<file path="src/rtl/nanop_pkg.sv">
// nanop_pkg: definitions shared across the nanoprocessor blocks.
//   - Opcode encodings of the 4-bit instruction field.
//   - out_state_t: states of the OUT-port display FSM.
package nanop_pkg;

  localparam logic [3:0] OP_NOP = 4'h0;
  localparam logic [3:0] OP_LDA = 4'h1;
  localparam logic [3:0] OP_ADD = 4'h2;
  localparam logic [3:0] OP_SUB = 4'h3;
  localparam logic [3:0] OP_STA = 4'h4;
  localparam logic [3:0] OP_JMP = 4'h5;
  localparam logic [3:0] OP_OUT = 4'hE;
  localparam logic [3:0] OP_HLT = 4'hF;

  typedef enum logic {
    IDLE = 1'b0,
    SHOW = 1'b1
  } out_state_t;

endpackage

</file>
<file path="src/rtl/nanop_out_port_if.sv">
// nanop_out_port_if: bus between the CPU core / board and the OUT port.
//   out_valid, out_data, clear : driven by the master (core side)
//   leds, busy, full,
//   fifo_count, overflow       : driven by the slave (the OUT port)
interface nanop_out_port_if #(
  parameter int DEPTH = 4
);
  logic                       out_valid;
  logic [7:0]                 out_data;
  logic                       clear;
  logic [7:0]                 leds;
  logic                       busy;
  logic                       full;
  logic [$clog2(DEPTH):0]     fifo_count;
  logic                       overflow;

  modport master (
    output out_valid, out_data, clear,
    input  leds, busy, full, fifo_count, overflow
  );

  modport slave (
    input  out_valid, out_data, clear,
    output leds, busy, full, fifo_count, overflow
  );
endinterface

</file>
<file path="src/rtl/nanop_out_fifo.sv">
// nanop_out_fifo: DEPTH x WIDTH synchronous FIFO.
//   clk, reset  : clock and synchronous active-high reset
//   clear       : synchronous flush (same effect as reset)
//   push/push_data : write at tail, ignored when full
//   pop         : remove head, ignored when empty
//   head        : current head entry (valid while !empty)
//   count/full/empty : occupancy, all derived from the registered count
module nanop_out_fifo #(
  parameter int DEPTH = 4,
  parameter int WIDTH = 8
) (
  input  logic                   clk,
  input  logic                   reset,
  input  logic                   clear,
  input  logic                   push,
  input  logic [WIDTH-1:0]       push_data,
  input  logic                   pop,
  output logic [WIDTH-1:0]       head,
  output logic [$clog2(DEPTH):0] count,
  output logic                   full,
  output logic                   empty
);
  localparam int PW = $clog2(DEPTH);
  localparam int CW = PW + 1;

  logic [WIDTH-1:0] mem [DEPTH];
  logic [PW-1:0]    wr_ptr_q, wr_ptr_d;
  logic [PW-1:0]    rd_ptr_q, rd_ptr_d;
  logic [CW-1:0]    count_q, count_d;
  logic             push_ok, pop_ok;

  // full/empty come from the registered count, so a push while full is
  // dropped even when a pop frees a slot on the same edge.
  assign full    = (count_q == CW'(DEPTH));
  assign empty   = (count_q == '0);
  assign push_ok = push && !full;
  assign pop_ok  = pop && !empty;
  assign head    = mem[rd_ptr_q];
  assign count   = count_q;

  always_comb begin
    wr_ptr_d = wr_ptr_q;
    rd_ptr_d = rd_ptr_q;
    count_d  = count_q;
    if (push_ok) wr_ptr_d = wr_ptr_q + PW'(1);
    if (pop_ok)  rd_ptr_d = rd_ptr_q + PW'(1);
    case ({push_ok, pop_ok})
      2'b10:   count_d = count_q + CW'(1);
      2'b01:   count_d = count_q - CW'(1);
      default: count_d = count_q;
    endcase
  end

  always_ff @(posedge clk) begin
    if (reset || clear) begin
      wr_ptr_q <= '0;
      rd_ptr_q <= '0;
      count_q  <= '0;
    end else begin
      wr_ptr_q <= wr_ptr_d;
      rd_ptr_q <= rd_ptr_d;
      count_q  <= count_d;
    end
  end

  // Storage needs no reset; pointers define which entries are live.
  // A flush also blocks the write so a same-cycle value cannot reappear.
  always_ff @(posedge clk) begin
    if (push_ok && !reset && !clear) mem[wr_ptr_q] <= push_data;
  end

endmodule

</file>
<file path="src/rtl/nanop_out_port.sv">
// nanop_out_port: receiving end of the nanoprocessor OUT instruction.
// Each OUT value is queued and shown on the LEDs for HOLD_CYCLES cycles.
//   clk, reset : clock and synchronous active-high reset
//   bus        : slave side of nanop_out_port_if
//                (out_valid/out_data/clear in; leds/busy/full/
//                 fifo_count/overflow out)
module nanop_out_port
  import nanop_pkg::*;
#(
  parameter int DEPTH       = 4,
  parameter int HOLD_CYCLES = 25_000_000
) (
  input  logic                    clk,
  input  logic                    reset,
  nanop_out_port_if.slave         bus
);
  localparam int HW = $clog2(HOLD_CYCLES);
  localparam logic [HW-1:0] HOLD_LOAD = HW'(HOLD_CYCLES - 1);

  out_state_t       state_q, state_d;
  logic [HW-1:0]    counter_q, counter_d;
  logic [7:0]       leds_q, leds_d;
  logic             overflow_q, overflow_d;
  logic             pop;
  logic [7:0]       head;
  logic             full, empty;
  logic [$clog2(DEPTH):0] count;

  nanop_out_fifo #(
    .DEPTH (DEPTH),
    .WIDTH (8)
  ) u_fifo (
    .clk       (clk),
    .reset     (reset),
    .clear     (bus.clear),
    .push      (bus.out_valid),
    .push_data (bus.out_data),
    .pop       (pop),
    .head      (head),
    .count     (count),
    .full      (full),
    .empty     (empty)
  );

  // State register, hold counter, displayed value and sticky flag.
  always_ff @(posedge clk) begin
    if (reset || bus.clear) begin
      state_q    <= IDLE;
      counter_q  <= '0;
      leds_q     <= '0;
      overflow_q <= 1'b0;
    end else begin
      state_q    <= state_d;
      counter_q  <= counter_d;
      leds_q     <= leds_d;
      overflow_q <= overflow_d;
    end
  end

  // Next-state logic. Reloading straight from SHOW avoids a blank cycle
  // between queued values, so each value is held exactly HOLD_CYCLES.
  always_comb begin
    state_d   = state_q;
    counter_d = counter_q;
    leds_d    = leds_q;
    pop       = 1'b0;
    case (state_q)
      IDLE: begin
        if (!empty) begin
          pop       = 1'b1;
          leds_d    = head;
          counter_d = HOLD_LOAD;
          state_d   = SHOW;
        end
      end
      SHOW: begin
        if (counter_q != '0) begin
          counter_d = counter_q - HW'(1);
        end else if (!empty) begin
          pop       = 1'b1;
          leds_d    = head;
          counter_d = HOLD_LOAD;
        end else begin
          state_d = IDLE;
        end
      end
      default: state_d = IDLE;
    endcase
    overflow_d = overflow_q | (bus.out_valid & full);
  end

  // Outputs.
  always_comb begin
    bus.leds       = leds_q;
    bus.busy       = (state_q == SHOW);
    bus.full       = full;
    bus.fifo_count = count;
    bus.overflow   = overflow_q;
  end

endmodule

</file>
<file path="src/flat_wrapper.sv">
// flat-port wrapper written by rule: the top's interface ports become plain ports
module nanop_out_port_flat import nanop_pkg::*;
#(
  parameter int DEPTH       = 4,
  parameter int HOLD_CYCLES = 25_000_000
)
  (clk, reset, bus_out_valid, bus_out_data, bus_clear, bus_leds, bus_busy, bus_full, bus_fifo_count, bus_overflow);
  nanop_out_port_if #(.DEPTH(DEPTH)) bus_i ();
  input  logic clk;
  input  logic reset;
  input wire logic [$bits(bus_i.out_valid)-1:0] bus_out_valid;
  input wire logic [$bits(bus_i.out_data)-1:0] bus_out_data;
  input wire logic [$bits(bus_i.clear)-1:0] bus_clear;
  output wire logic [$bits(bus_i.leds)-1:0] bus_leds;
  output wire logic [$bits(bus_i.busy)-1:0] bus_busy;
  output wire logic [$bits(bus_i.full)-1:0] bus_full;
  output wire logic [$bits(bus_i.fifo_count)-1:0] bus_fifo_count;
  output wire logic [$bits(bus_i.overflow)-1:0] bus_overflow;
  assign bus_i.out_valid = bus_out_valid;
  assign bus_i.out_data = bus_out_data;
  assign bus_i.clear = bus_clear;
  assign bus_leds = bus_i.leds;
  assign bus_busy = bus_i.busy;
  assign bus_full = bus_i.full;
  assign bus_fifo_count = bus_i.fifo_count;
  assign bus_overflow = bus_i.overflow;
  nanop_out_port #(.DEPTH(DEPTH), .HOLD_CYCLES(HOLD_CYCLES)) u_core (.clk(clk), .reset(reset), .bus(bus_i));
endmodule
</file>
<file path="config.mk">
export PLATFORM = asap7
export DESIGN_NAME = nanop_out_port_flat
export DESIGN_NICKNAME = d
export VERILOG_FILES = /design/src/rtl/nanop_pkg.sv /design/src/rtl/nanop_out_port_if.sv /design/src/rtl/nanop_out_fifo.sv /design/src/rtl/nanop_out_port.sv /design/src/flat_wrapper.sv
export SDC_FILE = /design/constraint.sdc
export NUM_CORES = 1
export LEC_CHECK = 0
export BUFFER_PORTS_ARGS = -buffer_cell BUFx2_ASAP7_75t_R
export CELL_PAD_IN_SITES_DETAIL_PLACEMENT = 1
export CELL_PAD_IN_SITES_GLOBAL_PLACEMENT = 2
export CORE_ASPECT_RATIO = 0.9
export CORE_UTILIZATION = 35
export CORNER = BC
export CTS_CLUSTER_DIAMETER = 50
export DETAILED_ROUTE_END_ITERATION = 6
export GPL_TIMING_DRIVEN = 0
export PLACE_DENSITY_LB_ADDON = 0.08
export SLEW_MARGIN = 15
export SYNTH_ARGS = -nofsm -noshare
export SYNTH_HDL_FRONTEND = slang
export SYNTH_SLANG_ARGS = --single-unit
</file>
<file path="constraint.sdc">
# times in ps, capacitances in fF
create_clock -name clk -period 200 [get_ports clk]
set_input_delay 30 -clock clk [delete_from_list [all_inputs] [get_ports clk]]
set_output_delay 30 -clock clk [all_outputs]
set_load 1 [all_outputs]
</file>
Word-level counts from Yosys, hierarchy flattened
Memories as Yosys holds them, arrays and structs flattened. A register that Yosys moved wholly into a read port is not among the register bits.
Index checks and enable logic that the tools add are counted.

word-level totals
  memories = 1
  flip-flop bits (word level) = 42
  ROM bits = 0
  output and inout bits = 14
  RAM bits = 32
  bits of input ports = 12
  logic and storage cells = 48
  bits in latches = 0

operators by class
  mux-type cells = 16
  bitwise operators = 3
  div/mod/pow operators = 0
  shift-type cells = 0
  reduce and logical (&&, ||, !) cells = 12
  multipliers = 0
  add/sub/neg operators = 5
  eq/ne operators = 4
  $lt $le $gt $ge = 0

memory list
  name               depth  width  read ports  clocked after Yosys merged registers in  wr ports  line                  text
  u_core.u_fifo.mem  4      8      1           1                                        1         nanop_out_fifo.sv:26  logic [WIDTH-1:0] mem [DEPTH];

operator list
  kind                                                                    count
  25-bit two-way mux                                                      2
  25-bit one-hot mux with 2 select lines                                  1
  25-bit nonzero test                                                     1
  25-bit by 1-bit subtractor with 25-bit output (second input constant)   1
  8-bit two-way mux                                                       2
  8-bit one-hot mux with 2 select lines                                   1
  3-bit one-hot mux with 2 select lines                                   1
  1-bit two-way mux                                                       5
  2-bit by 1-bit adder with 2-bit output (second input constant)          2
  1-bit logical AND                                                       4
  1-bit zero test                                                         4
  2-bit two-way mux                                                       2
  1-bit one-hot mux with 2 select lines                                   2
  3-bit by 1-bit adder with 3-bit output (second input constant)          1
  3-bit equality test (second input constant)                             1
  3-bit zero test                                                         1
  3-bit by 1-bit subtractor with 3-bit output (second input constant)     1
  2-bit by 1-bit equality test with 1-bit output (second input constant)  1
  2-bit equality test (second input constant)                             1
  2-bit inequality test (second input constant)                           1
  2-bit nonzero test                                                      1
  1-bit AND                                                               1
  1-bit logical OR                                                        1
  1-bit inverter                                                          1
  1-bit bitwise OR                                                        1

Longest topological paths before layout
Gate-level depths: netlist of run 1.

  depth after elaboration = 7
  mapped depth = 8
  mapped depth without buffers = 6

Hierarchy
From an unflattened synthesis of run 1, not the netlist that was laid out.

unflattened totals
  cells, all modules = 473
  area, all modules = 58.407 sq um

modules (own cells, without submodules)
  module          times used  area an instance (sq um)  seq. area each (sq um)  cells an instance
  nanop_out_port  1           29.277                    10.206                  236
  nanop_out_fifo  1           29.131                    11.956                  237

Worst setup path before layout of run 1
No wires, ideal clock.

  path type = register -> register
  from = register u_core.counter_q[20]
  to = register u_core.counter_q[3]
  stages on the path, launching flop included = 8
  buffers on the path = 1
  slack = -17.4 ps
  clock period less this slack = 217.4 ps
  required time = 189.9 ps
  arrival = 207.3 ps
  setup time = 10.1 ps
  path through = DFFHQNx1 > AND5x1 > AND5x2 > AO21x2 > BUFx6f > AND2x4 > OAI21x1 > OA211x2

on the way
  longest elaborated chain between the ends = 3

ends and longest elaborated chain
  what                                    line                  text
  start, declared                         nanop_out_port.sv:21  logic [HW-1:0] counter_q, counter_d;
  start signal, assigned                  nanop_out_port.sv:54  counter_q <= counter_d;
  25-bit nonzero test                     nanop_out_port.sv:77  if (counter_q != '0) begin
  25-bit two-way mux                      nanop_out_port.sv:77
  25-bit one-hot mux with 2 select lines  nanop_out_port.sv:67  case (state_q)

No other way between the ends.
A chain may end at the register's enable or synchronous reset.

Worst setup path in the final report of run 1
  from = register u_core.counter_q[12]
  to = register u_core.leds_q[5], in the netlist u_core.bus.leds[5]

on the way
  longest elaborated chain between the ends = 2

ends and longest elaborated chain
  what                                    line                  text
  25-bit nonzero test                     nanop_out_port.sv:77
  2-bit inequality test (no source line)  n/a
  end signal, assigned                    nanop_out_port.sv:55  leds_q <= leds_d;
  end, declared                           nanop_out_port.sv:22  logic [7:0] leds_q, leds_d;

No other way between the ends.

==> results of run 1 <==
## area by class of cell
class | count | area share [%]
plain buffers | 17 | 2.45
clock buffers | 12 | 3.00
clock inverters | 4 | 0.459
well taps | 84 | 3.85
multi-input cells | 254 | 43.3
flip-flops and latches | 76 | 34.9
repair buffers | 71 | 9.36
inverters | 38 | 2.61
## through the flow
stage,utilization [%],setup WS [ps]
2_1_floorplan,-,-10.8
3_3_place_gp,39.0,-27.4
3_5_place_dp,39.0,-27.1
4_1_cts,43.6,-7.15
5_1_grt,44.0,-12.5
6_report,44.0,-6.87
## worst max path at each step
stage,endpoint,cells after the start,slack [ps],start
global placement,u_core.bus.leds[5],7,-27,u_core.counter_q[10]
floorplan,u_core.counter_q[3],7,-11,u_core.counter_q[10]
CTS,u_core.bus.leds[5],7,-7,u_core.counter_q[22]
global route,u_core.bus.leds[5],7,-13,u_core.counter_q[12]
detailed placement,u_core.bus.leds[5],7,-27,u_core.counter_q[10]
finish,u_core.bus.leds[5],7,-7,u_core.counter_q[12]
## power breakdown
group | total [mW] | leakage [nW] | internal [mW] | switching, mW
Sequential | 0.705 | 11.9 | 0.661 | 0.0441
Combinational | 0.380 | 30.4 | 0.216 | 0.164
Clock | 0.482 | 1.88 | 0.262 | 0.220
Total | 1.57 | 44.1 | 1.14 | 0.428
## routing by layer
layer | vias to the layer above | global-route usage [%] | part of all wire (%)
M7 | - | 0 | 0
M6 | 0 | 0 | 0
M5 | 0 | 1.46 | 1.5
M4 | 14 | 2.75 | 5.0
M3 | 111 | 12.6 | 44
M2 | 2047 | 17.4 | 50
M1 | 1492 | - | -
## cell usage after synthesis (all sizes together)
| master | instances |
|---|---|
| AND3 | 18 |
| OR5 | 1 |
| OR2 | 2 |
| NOR2 | 42 |
| OA21 | 16 |
| AOI21 | 6 |
| AO21 | 39 |
| XNOR2 | 7 |
| AOI221 | 1 |
| OR3 | 13 |
| AOI22 | 1 |
| NAND2 | 28 |
| AND4 | 9 |
| OA211 | 31 |
| AND5 | 7 |
| OAI21 | 5 |
| AO32 | 1 |
| AOI211 | 5 |
| INV | 38 |
| XOR2 | 2 |
| AND2 | 14 |
| NOR3 | 3 |
| AO221 | 2 |
| DFFHQN | 76 |
| BUF | 21 |
## placed cells by master, fill, tap and decap left out, types with 2 or more instances in the layout
cell type,instances
DFFHQNx1_ASAP7_75t_R,72
BUFx2_ASAP7_75t_R,45
NOR2x1_ASAP7_75t_R,42
INVx1_ASAP7_75t_R,38
AO21x1_ASAP7_75t_R,38
BUFx3_ASAP7_75t_R,35
OA211x2_ASAP7_75t_R,31
NAND2x1_ASAP7_75t_R,26
OA21x2_ASAP7_75t_R,16
OR3x1_ASAP7_75t_R,13
AND3x1_ASAP7_75t_R,12
AND2x2_ASAP7_75t_R,9
BUFx4_ASAP7_75t_R,9
BUFx6f_ASAP7_75t_R,8
XNOR2x2_ASAP7_75t_R,7
AND4x1_ASAP7_75t_R,6
AND2x4_ASAP7_75t_R,6
AOI21x1_ASAP7_75t_R,6
OAI21x1_ASAP7_75t_R,5
AOI211x1_ASAP7_75t_R,5
AND5x2_ASAP7_75t_R,4
AND3x4_ASAP7_75t_R,4
INVx3_ASAP7_75t_R,4
DFFHQNx2_ASAP7_75t_R,4
AND4x2_ASAP7_75t_R,3
AND5x1_ASAP7_75t_R,3
OR2x2_ASAP7_75t_R,2
NAND2x2_ASAP7_75t_R,2
AND3x2_ASAP7_75t_R,2
AO221x1_ASAP7_75t_R,2
NOR3x1_ASAP7_75t_R,2
BUFx24_ASAP7_75t_R,2
## cell families after synthesis
kind of cell | count (synthesis) | share of synthesized area [%]
compound gates | 107 | 22.4
xor+xnor | 9 | 2.82
buf+inv | 59 | 6.67
flops | 76 | 42.8
simple gates | 137 | 25.3
## timing repair
| action | 4_1_cts | 5_1_grt |
|---|---|---|
| hold buffers | 8 | 0 |
| setup endpoints to repair | 72 | 41 |
| setup buffers | 33 | 4 |
| endpoints found under the hold margin | 32 | 0 |
| resized for setup | 18 | 4 |
| gates cloned | 2 | 0 |
| pin swaps | 21 | 17 |
## sequential cells by signal, summed over array words and instances (netlist names), named ones only
| signal | count |
|---|---|
| u_core.u_fifo.rd_ptr_q | 2 |
| u_core.counter_q | 25 |
| u_core.u_fifo.count | 3 |
| u_core.u_fifo.wr_ptr_q | 2 |
| u_core.bus.leds | 8 |
| u_core.bus.overflow | 1 |
| u_core.bus.busy | 1 |
| u_core.u_fifo.mem | 32 |
## worst min-delay path, stage by stage
cell and delay [ps]:
BUFx2_ASAP7_75t_R 10, BUFx2_ASAP7_75t_R 15, AO21x1_ASAP7_75t_R 15
==> impl.org, run 1 <==
** Status
- The flow ran to the end, but the final reports show violations.
- Failing checks :: setup timing

** Floorplan
- Horizontal die dimension :: 14.8 um
- Number of primary I/O pins :: 26
- The floorplan has 42 rows.
- Placeable core region :: 145 um2
- The floorplan step set the die height to 13.5 um.
- Die ar. :: 201 um2
- Initial standard-cell utilization of the core :: 35.8%

** Timing
- After routing, the total negative slack on setup checks comes to -80.1 ps.
- Final Hold Vio Count :: 0
- The number of max-slew violations in the final report came to 0.
- Post-Route Skew :: 2.98 ps
- Worst slew margin :: 81.1%
- Portion of the clock cycle consumed by the worst path in the final layout :: 103%
- Setup Viol. Count Final :: 23
- For the pin with the worst max-slew slack, the measured transition is 60.3 ps.
- Highest clock rate :: 4.83 GHz
- Unrepaired setup endpoints after global routing :: yes
- Hold is met by 8.97 ps.
- Subtracting the final worst setup slack from the clock period gives 207 ps.
- Setup WS post-layout :: -6.87 ps

** Drt
- The first detailed-routing pass took 3 iterations.
- Drt initial violations :: 61
- Routed vias :: 3,664
- In the detailed route, the total length drawn on M3 is 480 um.
- After detailed routing, the average wire length per cell comes to 1.98 um.
- After detailed routing, the number of remaining DRC violations is 0.
- Sum of M4 wire segment lengths after detailed routing :: 55 um
- Vias per std cell :: 6.59
- WL M2 :: 549 um
- After detailed routing, the total wire length is 1100 um.
- Post-route antenna net violation count :: 0

** Min path
- The worst hold path passes through 3 cells.
- Hold/Removal Path Class :: in2reg
- Hold endpoint :: u_core.u_fifo.mem[3][1]
- The startpoint identified for the worst hold timing path is bus_out_data[1].

** GRT
- Entering global routing, the biggest net connects 17 pins.
- Global-route wire length before repair :: 1760 um
- The via count of the first global-routing pass came to 3,507.
- Total global routing overflow :: 0
- Tot GR Track Use :: 7.01%

** Synthesis
- After synthesis, the largest area contributor takes up 42.8% of total cell area.
- The synthesized netlist occupies a cell area of 51.8 um2.
- The biggest area contributor in the post-synthesis netlist is DFFHQNx1_ASAP7_75t_R.
- Number of distinct library cells after synthesis :: 34
- Yosys synthesis warning count :: 1
- Synthesized netlist cell count :: 388
- Summing the sequential cell areas from Yosys gives 42.8% of the chip area.
- By area the synthesized netlist is led by DFFHQNx1_ASAP7_75t_R 43%, NOR2x1_ASAP7_75t_R 7.1%, OA211x2_ASAP7_75t_R 7.0%.
- The number of nets handed over by synthesis was 400.
- Yosys reg bits :: 76
- A synthesized cell averages 0.133 um2.

** Placed design
- Gpl congestion :: 0.511
- In this run, placement finished with an instance count of 497.
- The HPWL after detailed placement is 755 um.
- After detailed placement, the total cell area comes to 56.3 um2.
- Buffers placed on the I/O ports in this run total 25.

** Worst setup path
- The worst register-to-register path begins at u_core.counter_q[12].
- Along the worst path, the maximum fanout reaches 8.
- For the worst setup path, the data required time is 247 ps.
- The number of buffers and inverters on the critical path is 1.
- In this run the critical register-to-register path is captured at u_core.bus.leds[5].
- Worst reg-to-reg setup slack :: -7 ps
- Type of element capturing the critical path :: flip-flop
- Worst setup path category :: reg2reg
- Slowest cell delay on critical path :: 44 ps
- Startpoint type of the worst setup path :: flip-flop
- The signal on the critical path passes through AND4x2 > AND5x2 > AO21x2 > NAND2x2 > BUFx6f > OR3x1 > OA211x2.
- Data arrival time of the worst path :: 253 ps
- CP top delay family :: simple AND/OR/NAND/NOR gates
- Among all stages on the critical path, the largest delay is contributed by DFFHQNx2_ASAP7_75t_R.
- The worst register-to-register path has a depth of 7.

** Final layout
- Registers take 22.2 um2.
- The finished layout holds 556 standard cells, fillers aside.
- The number of antenna diodes in the final layout is 0.
- Of the cells placed in the final design, the portion with a size suffix greater than 1 is 41.7%.
- Number of nets in the layout :: 479
- The multi-input combinational cells in the finished layout cover a total of 27.5 um2.
- After filler insertion, the fill cell instance count of the layout stands at 913.
- Post-route cell area :: 63.6 um2
- From synthesis to final layout, the design area changed by 22.8%.

** Clock tree
- Clock tree from TritonCTS :: built
- The tree is rooted in a BUFx4_ASAP7_75t_R.
- TritonCTS created 9 clock buffers.
- Htree depth :: 3
- After clock tree synthesis, the clock-pin slew on the worst setup and hold paths is 19 ps.
- Clock tree synthesis found a total of 76 sinks.
- The later pin in the worst-skew pair is clocked with a latency of 48 ps.
- Number of buffers on the longest clock path :: 2

** Power and ir drop
- Total power for the finished layout comes to 1.57 mW.
- Areal power density over the cells :: 24,600 nW/um2
- Across the VDD grid, the largest voltage drop is 8.14 mV.
- The analysis attributes to cell leakage a power of 44.1 nW.

** Job
- Max-capacitance violation count :: 0
Note: power is estimated with default switching activity, not from simulation.
==> run 2, diff against run 1 <==
--- a/config.mk
+++ b/config.mk
@@ -5,7 +5,6 @@
 export SDC_FILE = /design/constraint.sdc
 export NUM_CORES = 1
 export LEC_CHECK = 0
-export BUFFER_PORTS_ARGS = -buffer_cell BUFx2_ASAP7_75t_R
 export CELL_PAD_IN_SITES_DETAIL_PLACEMENT = 1
 export CELL_PAD_IN_SITES_GLOBAL_PLACEMENT = 2
 export CORE_ASPECT_RATIO = 0.9
@@ -13,6 +12,7 @@
 export CORNER = BC
 export CTS_CLUSTER_DIAMETER = 50
 export DETAILED_ROUTE_END_ITERATION = 6
+export DONT_BUFFER_PORTS = 1
 export GPL_TIMING_DRIVEN = 0
 export PLACE_DENSITY_LB_ADDON = 0.08
 export SLEW_MARGIN = 15
==> run 2 against run 1 <==
Net effect:
- the flow still finishes with violations (setup timing)
- largest power group unchanged
- maximum frequency decreased by 1.3%
- utilization down 1.0 points
- wire length increased by 3.0%
- non-clock buffer count decreased by 13
- register-to-register slack got worse by 3 ps
- setup slack lost 2.7 ps
- combinational power increased by 3%
==> impl.org, run 2 (synthesis gave the netlist of run 1 again) <==
** Status
- Run status :: finished, violations left (unchanged)
- Failing checks :: setup timing (unchanged)

** Clock tree
- The number of sinks driven by the clock tree came to 76 (unchanged).
- Worst-Skew Late Latency :: 49 ps (was 48 ps)
- The number of levels the H-tree was split into came to 3 (unchanged).
- The buffer cell driving the clock tree root was BUFx4_ASAP7_75t_R (unchanged).
- Number of buffers on the longest clock path :: 2 (unchanged)
- CTS buffer count :: 9 (unchanged)
- The clock tree from TritonCTS was built (unchanged).
- CTS clk-pin slew, worst paths :: 18 ps (was 19 ps)

** Power and ir drop
- Switching power of the nets :: 423 uW (was 428 uW)
- The overall power was 1.45 mW (was 1.57 mW).
- The combinational share of power is 27.1% (was 24.2%).
- The total power density per cell area came to 23,400 nW/um2 (was 24,600 nW/um2).
- Internal Pwr Total :: 1.03 mW (was 1.14 mW)
- Static leakage :: 42.6 nW (was 44.1 nW)
- The part of the power in the clock network was 24.2% (was 30.8%).
- Relative contribution of sequential cells to total power :: 48.6% (was 45.0%)
- VDD IR-drop max :: 6.27 mV (was 8.14 mV)
- The net switching share of the total power is 29.2% (was 27.3%).

** Worst setup path
- Slowest cell delay on critical path :: 44 ps (about the same)
- The register-to-register setup slack was -10 ps (was -7 ps).
- Cell-by-cell trace of the critical path :: AND4x1 > AND5x2 > AO21x2 > BUFx6f > BUFx6f > NOR2x2 > OAI21x1 > OA211x2 (was AND4x2 > AND5x2 > AO21x2 > NAND2x2 > BUFx6f > OR3x1 > OA211x2)
- Type of element capturing the critical path :: flip-flop (unchanged)
- Data arrival time of the worst path :: 250 ps (was 253 ps)
- Startpoint type of the worst setup path :: flip-flop (unchanged)
- Required time of the critical path :: 241 ps (was 247 ps)
- R2r startpoint :: u_core.counter_q[12] (unchanged)
- Worst setup path category :: reg2reg (unchanged)
- Worst Setup SP :: u_core.counter_q[12] (unchanged)
- The most numerous cell type found on the critical path is BUFx6f_ASAP7_75t_R.
- The slowest stage cell on the critical path was DFFHQNx2_ASAP7_75t_R (unchanged).
- The largest fanout of any net on the critical path is 7 (was 8).

** GRT
- The pin count of the biggest net entering global routing came to 17 (unchanged).
- Tot GR Track Use :: 7.13% (was 7.01%)
- The final global-route overflow total is 0 (unchanged).
- Global-route wire length before repair :: 1780 um (was 1760 um)
- The via count of the first global-routing pass was 3,473 (was 3,507).

** Job
- The number of violations of the max-capacitance limit is 0 (unchanged).

** Timing
- Portion of the clock cycle consumed by the worst path in the final layout :: 105% (was 103%)
- The slack of the critical path was -9.55 ps (was -6.87 ps).
- The setup clock skew after layout came to 3.16 ps (was 2.98 ps).
- Highest clock rate :: 4.77 GHz (was 4.83 GHz)
- Slew at the pin closest to its max-slew limit :: 60.3 ps (about the same)
- Post-layout minimum cycle time :: 210 ps (was 207 ps)
- Slew Viols, Final :: 0 (unchanged)
- Unrepaired setup endpoints after global routing :: yes (unchanged)
- The count of endpoints failing setup in the final report is 25 (was 23).
- The total negative slack was -102 ps (was -80.1 ps).
- The worst hold slack after final layout is 5.46 ps (was 8.97 ps).
- The worst-case headroom to the max-slew limit came to 81.2% (was 81.1%).
- The final hold violation count came to 0 (unchanged).

** Final layout
- Most frequent standard cell in the layout excluding fill and tap cells :: DFFHQNx1_ASAP7_75t_R (unchanged)
- The final net count is 466 (was 479).
- Number of flip-flops in the largest register :: 32 (unchanged)
- Post-layout util :: 42.9% (was 44.0%)
- Count of fill cells added during filler insertion :: 904 (was 913)
- The share of layout cells above drive strength 1 is 39.7% (was 41.7%).
- The register bank with the most flops was u_core.u_fifo.mem (unchanged).
- The post-synthesis to final-layout area growth is 19.8% (was 22.8%).
- Antenna cell count :: 0 (unchanged)
- Commonest non-fill, non-tap cells in the layout :: 72 x DFFHQNx1_ASAP7_75t_R, 41 x NOR2x1_ASAP7_75t_R, 38 x AO21x1_ASAP7_75t_R, 37 x INVx1_ASAP7_75t_R, 36 x BUFx3_ASAP7_75t_R (was 72 x DFFHQNx1_ASAP7_75t_R, 45 x BUFx2_ASAP7_75t_R, 42 x NOR2x1_ASAP7_75t_R, 38 x INVx1_ASAP7_75t_R, 38 x AO21x1_ASAP7_75t_R)

** Drt
- The total number of vias is 3,627 (was 3,664).
- The average detailed-routed wire length per instance is 2.09 um (was 1.98 um).
- The total iterations of the first detailed-routing run came to 4 (was 3).
- The count of antenna-violating nets left after detailed routing was 0 (unchanged).
- Total Wirelength :: 1140 um (was 1100 um)
- The DRC violation count after routing is 0 (unchanged).
- The DRC violation total after the first TritonRoute iteration was 70 (was 61).
- Vias per std cell :: 6.69 (was 6.59)

** Floorplan
- The floorplan die width came to 14.8 um (unchanged).
- The row count came to 42 (unchanged).
- The effective utilization at floorplan was 35.8% (unchanged).
- The vertical die dimension is 13.5 um (unchanged).
- Number of primary I/O pins :: 26 (unchanged)
- Die ar. :: 201 um2 (unchanged)
- The placeable core region was 145 um2 (unchanged).

** Placed design
- Count of input and output buffers :: 0 (was 25)
- Post-detailed-placement half-perimeter wirelength :: 761 um (was 755 um)
- Gpl congestion :: 0.514 (was 0.511)
- The worst slack at placement is -27.6 ps (was -27.1 ps).

** Min path
- The worst hold-check path type is in2reg (unchanged).
- The worst min-delay path startpoint was bus_out_valid (was bus_out_data[1]).
run 2: cell types whose count changed in the layout (fill, tap and decap cells not counted), sizes merged:
cell / before / now
AND2: 15 / 14
AOI21: 6 / 7
BUF: 100 / 86
run 2: layer usage:
| layer | global-route usage (%) | wire length [um] |
|---|---|---|
| M7 | 0 | 0 |
| M6 | 0 | 0 |
| M5 | 1.42 | 14 |
| M4 | 3.02 | 71 |
| M3 | 12.7 | 502 |
| M2 | 17.8 | 547 |
run 2: critical path: cells and delay by family (launching register included):
family          cells  cell delay [ps]
buf+inv             2               34
flops               1               44
compound gates      3               54
simple gates        3               67
run 2: per-stage QoR:
| stage | std cells | cell area, um2 |
|---|---|---|
| after floorplan | 388 | 52.0 |
| after global placement | 472 | 54.5 |
| after detailed placement | 472 | 54.5 |
| after CTS | 534 | 60.7 |
| after global routing | 542 | 62.1 |
| final | 542 | 62.1 |
run 2: cell type report:
class	count	area [um2]	share of cell area, %
buffer	17	1.56	2.51
clock buffer	11	1.15	1.86
clock inverter	4	0.292	0.470
inverter	38	1.68	2.70
multi-input combinational	254	27.5	44.3
sequential	76	22.2	35.8
tap	84	2.45	3.95
timing repair buffer	58	5.23	8.43
run 2: power groups by stage:
stage	logic (mW)	registers (mW)	clock network (mW)
2_1_floorplan	0.289	0.727	0
3_3_place_gp	0.315	0.731	0
3_5_place_dp	0.316	0.731	0
4_1_cts	0.378	0.706	0.360
5_1_grt	0.413	0.709	0.376
6_report	0.393	0.705	0.351
run 2: final timing paths:
kind	end	depth (start not counted)
setup / recovery	u_core.counter_q[3]	8
hold / removal	u_core.bus.overflow	3
setup reg to reg	u_core.counter_q[3]	8
hold reg to reg	u_core.counter_q[19]	1
run 2: timing repair:
action | in CTS | in global routing
setup buffers | 31 | 8
gates cloned | 3 | 0
gates resized for setup | 17 | 9
hold buffers | 17 | 0
hold endpoints to repair | 33 | 0
endpoints found under the setup margin | 71 | 46
pin swaps | 12 | 17
==> run 3, diff against run 2 <==
--- a/config.mk
+++ b/config.mk
@@ -5,17 +5,19 @@
 export SDC_FILE = /design/constraint.sdc
 export NUM_CORES = 1
 export LEC_CHECK = 0
+export BUFFER_PORTS_ARGS = -buffer_cell BUFx2_ASAP7_75t_R
 export CELL_PAD_IN_SITES_DETAIL_PLACEMENT = 1
 export CELL_PAD_IN_SITES_GLOBAL_PLACEMENT = 2
 export CORE_ASPECT_RATIO = 0.9
+export CORE_MARGIN = 3
 export CORE_UTILIZATION = 35
 export CORNER = BC
 export CTS_CLUSTER_DIAMETER = 50
 export DETAILED_ROUTE_END_ITERATION = 6
-export DONT_BUFFER_PORTS = 1
 export GPL_TIMING_DRIVEN = 0
 export PLACE_DENSITY_LB_ADDON = 0.08
 export SLEW_MARGIN = 15
 export SYNTH_ARGS = -nofsm -noshare
 export SYNTH_HDL_FRONTEND = slang
 export SYNTH_SLANG_ARGS = --single-unit
+export TNS_END_PERCENT = 10
==> run 3 against run 2 <==
Net effect:
- via count increased by 0.28%
- sequential cell count unchanged
- clock-buffer cell count increased by 4
- cell area increased by 0.82%
- sequential share of layout area decreased by 0.20 points
- critical path depth decreased by 1
- the flow still finishes with violations (setup timing)
- die area increased by 65%
- final cell count increased by 1.1%
- total power increased by 6.4%
- first-iteration DRC count increased by 10%
==> impl.org, run 3 (synthesis gave the netlist of run 1 again) <==
** Status
- Run status :: finished, violations left (unchanged)
- Failing checks: setup timing (unchanged).

** Placed design
- Gpl congestion :: 0.525 (was 0.514)
- Post-detailed-placement half-perimeter wirelength :: 815 um (was 761 um)
- The number of port buffers was 25 (was 0).

** Final layout
- Number of nets in the layout :: 473 (was 466)
- The flip-flop count of the largest register after layout came to 32 (unchanged).
- The most common cell after layout, fill and taps aside was DFFHQNx1_ASAP7_75t_R (unchanged).
- Footprint of the multi-input gates :: 27.3 um2 (was 27.5 um2)
- The post-synthesis to final-layout area growth came to 20.8% (was 19.8%).
- Count of fill cells added during filler insertion :: 912 (was 904)
- Top register by number of flip-flops :: u_core.u_fifo.mem (unchanged)
- Area used by sequential logic in the layout :: 22.3 um2 (was 22.2 um2)
- Antenna cell count :: 0 (unchanged)
- The final standard cell utilization of the core is 44.2% (was 42.9%).
- Fraction of final layout cells with drive strength greater than 1 :: 41.0% (was 39.7%)
- Commonest non-fill, non-tap cells in the layout: 68 x DFFHQNx1_ASAP7_75t_R, 46 x BUFx2_ASAP7_75t_R, 42 x NOR2x1_ASAP7_75t_R, 38 x INVx1_ASAP7_75t_R, 38 x AO21x1_ASAP7_75t_R (was 72 x DFFHQNx1_ASAP7_75t_R, 41 x NOR2x1_ASAP7_75t_R, 38 x AO21x1_ASAP7_75t_R, 37 x INVx1_ASAP7_75t_R, 36 x BUFx3_ASAP7_75t_R).

** Drt
- The average via count per standard cell is 6.64 (was 6.69).
- The wire length after detailed routing was 1180 um (was 1140 um).
- Post-detailed-route DRC marker count :: 0 (unchanged)
- Post-route antenna net violation count :: 0 (unchanged)
- Routed vias :: 3,637 (was 3,627)
- Drt initial violations :: 77 (was 70)
- Pre-antenna DRT Iters :: 3 (was 4)
- The average detailed-routed wire length per instance was 2.16 um (was 2.09 um).

** Floorplan
- Number of primary I/O pins :: 26 (unchanged)
- Horizontal die dimension :: 18.8 um (was 14.8 um)
- Die ar. :: 330 um2 (was 201 um2)
- The vertical die dimension came to 17.5 um (was 13.5 um).
- Initial standard-cell utilization of the core :: 36.6% (was 35.8%)
- The row count was 41 (was 42).
- The placeable core region came to 142 um2 (was 145 um2).

** Timing
- The slew at the pin closest to its max-slew limit came to 60.4 ps (was 60.3 ps).
- The slack of the critical path came to -8.85 ps (was -9.55 ps).
- Slew Viols, Final :: 0 (unchanged)
- Post-layout minimum cycle time :: 209 ps (was 210 ps)
- Unrepaired setup endpoints after global routing :: yes (unchanged)
- The final hold violation count is 0 (unchanged).
- The count of endpoints failing setup in the final report was 22 (was 25).
- Worst slew margin :: 81.1% (was 81.2%)
- Post-Route Skew :: 3.72 ps (was 3.16 ps)
- The fraction of the cycle the final worst path needs is 104% (was 105%).
- Highest clock rate :: 4.79 GHz (was 4.77 GHz)

** Worst setup path
- The startpoint kind of the worst setup timing path was a flip-flop (unchanged).
- Required time of the critical path :: 247 ps (was 241 ps)
- Critical Path Slowest Stage Cell :: DFFHQNx1_ASAP7_75t_R (was DFFHQNx2_ASAP7_75t_R)
- Type of element capturing the critical path :: flip-flop (unchanged)
- The largest fanout of any net on the critical path was 5 (was 7).
- The arrival time reported for the critical path endpoint was 255 ps (was 250 ps).
- The register-to-register setup slack is -9 ps (was -10 ps).
- The maximum single-stage delay on the critical path was 46 ps (was 44 ps).
- Cell-by-cell trace of the critical path :: AND3x1 > AND5x2 > AO21x2 > NAND2x2 > BUFx6f > OR3x1 > OA211x2 (was AND4x1 > AND5x2 > AO21x2 > BUFx6f > BUFx6f > NOR2x2 > OAI21x1 > OA211x2)
- Worst setup path category :: reg2reg (unchanged)

** Clock tree
- The source-to-sink clock delay at the later pin of the worst-skew pair is 48 ps (was 49 ps).
- The buffer depth of the longest clock path came to 2 (unchanged).
- CTS buffer count :: 9 (unchanged)
- Root Buffer :: BUFx4_ASAP7_75t_R (unchanged)
- Clock tree from TritonCTS :: built (unchanged)
- The number of sinks driven by the clock tree is 76 (unchanged).
- The number of levels the H-tree was split into is 3 (unchanged).
- The clock transition at the registers of the reported paths came to 19 ps (was 18 ps).

** GRT
- Largest net degree at the start of global routing :: 17 (unchanged)
- Global-route wire length before repair :: 1850 um (was 1780 um)
- The via count of the first global-routing pass was 3,511 (was 3,473).
- Tot GR Track Use :: 4.43% (was 7.13%)
- The final global-route overflow total came to 0 (unchanged).

** Power and ir drop
- The standby leakage power was 42.6 nW (about the same).
- The total power density per cell area was 24,700 nW/um2 (was 23,400 nW/um2).
- The peak ir drop on the vdd network was 6.29 mV (was 6.27 mV).
- Overall Power :: 1.54 mW (was 1.45 mW)

** Min path
- The worst hold-check path type is in2reg (unchanged).

** Job
- Max-capacitance violation count :: 0 (unchanged)
==> run 3: layout make-up <==
type                            count  share of cell area (%)
Timing Repair Buffer               63                    8.22
Sequential cell                    76                    35.6
Inverter                           38                    2.66
Multi-Input combinational cell    254                    43.6
Buffer                             19                    2.87
Clock buffer                       15                    3.01
Tap cell                           82                    3.82
Clock inverter                      1                   0.186
==> run 3: report_power, final <==
group / leakage (nW) / internal [mW] / total [mW] / switching, mW
Sequential: 12.1 / 0.662 / 0.706 / 0.0449
Combinational: 28.9 / 0.219 / 0.389 / 0.170
Clock: 1.64 / 0.237 / 0.448 / 0.210
Total: 42.6 / 1.12 / 1.54 / 0.425
==> run 3: repair_timing <==
item,4_1_cts,5_1_grt
setup buffers,29,0
gates resized for setup,20,12
setup endpoints to repair,72,64
hold endpoints to repair,32,0
pin swaps,12,8
gates cloned,2,0
hold buffers,8,0
==> run 3: path summary, 6_finish.rpt <==
kind | cells past startpoint | endpoint | startpoint
worst min register to register | 1 | u_core.counter_q[19] | u_core.counter_q[19]
worst max register to register | 7 | u_core.bus.leds[4] | u_core.counter_q[17]
worst min-delay path | 3 | u_core.u_fifo.mem[2][2] | bus_out_data[2]
worst max-delay path | 7 | u_core.bus.leds[4] | u_core.counter_q[17]
==> run 3: critical path, delay by kind of cell (launching register included) <==
kind	cells	cell delay, ps
compound gates	2	51
buf+inv	1	17
flops	1	46
simple gates	4	91
==> run 3: routing by layer <==
metal  vias up  part of all wire, %  GRT usage [%]  wire length, um
M1        1483                    -              -                -
M2        2037                   47           10.3              560
M3          97                   43           7.84              509
M4          20                  6.8           2.10               80
M5           0                  2.9           1.42               34
M6           0                    0              0                0
M7           -                    0              0                0
==> run 3: per-stage QoR <==
stage	setup TNS [ps]	std cells	worst slack, ps	hold WS, ps	area (um2)
global placement	-947	495	-28.1	43.9	56.1
floorplan	-176	388	-11.2	33.6	51.9
global route	-256	548	-13.9	6.34	62.6
detailed placement	-967	495	-28.3	43.8	56.1
finish	-94.2	548	-8.85	9.08	62.6
CTS	-92.1	549	-7.33	6.52	62.3
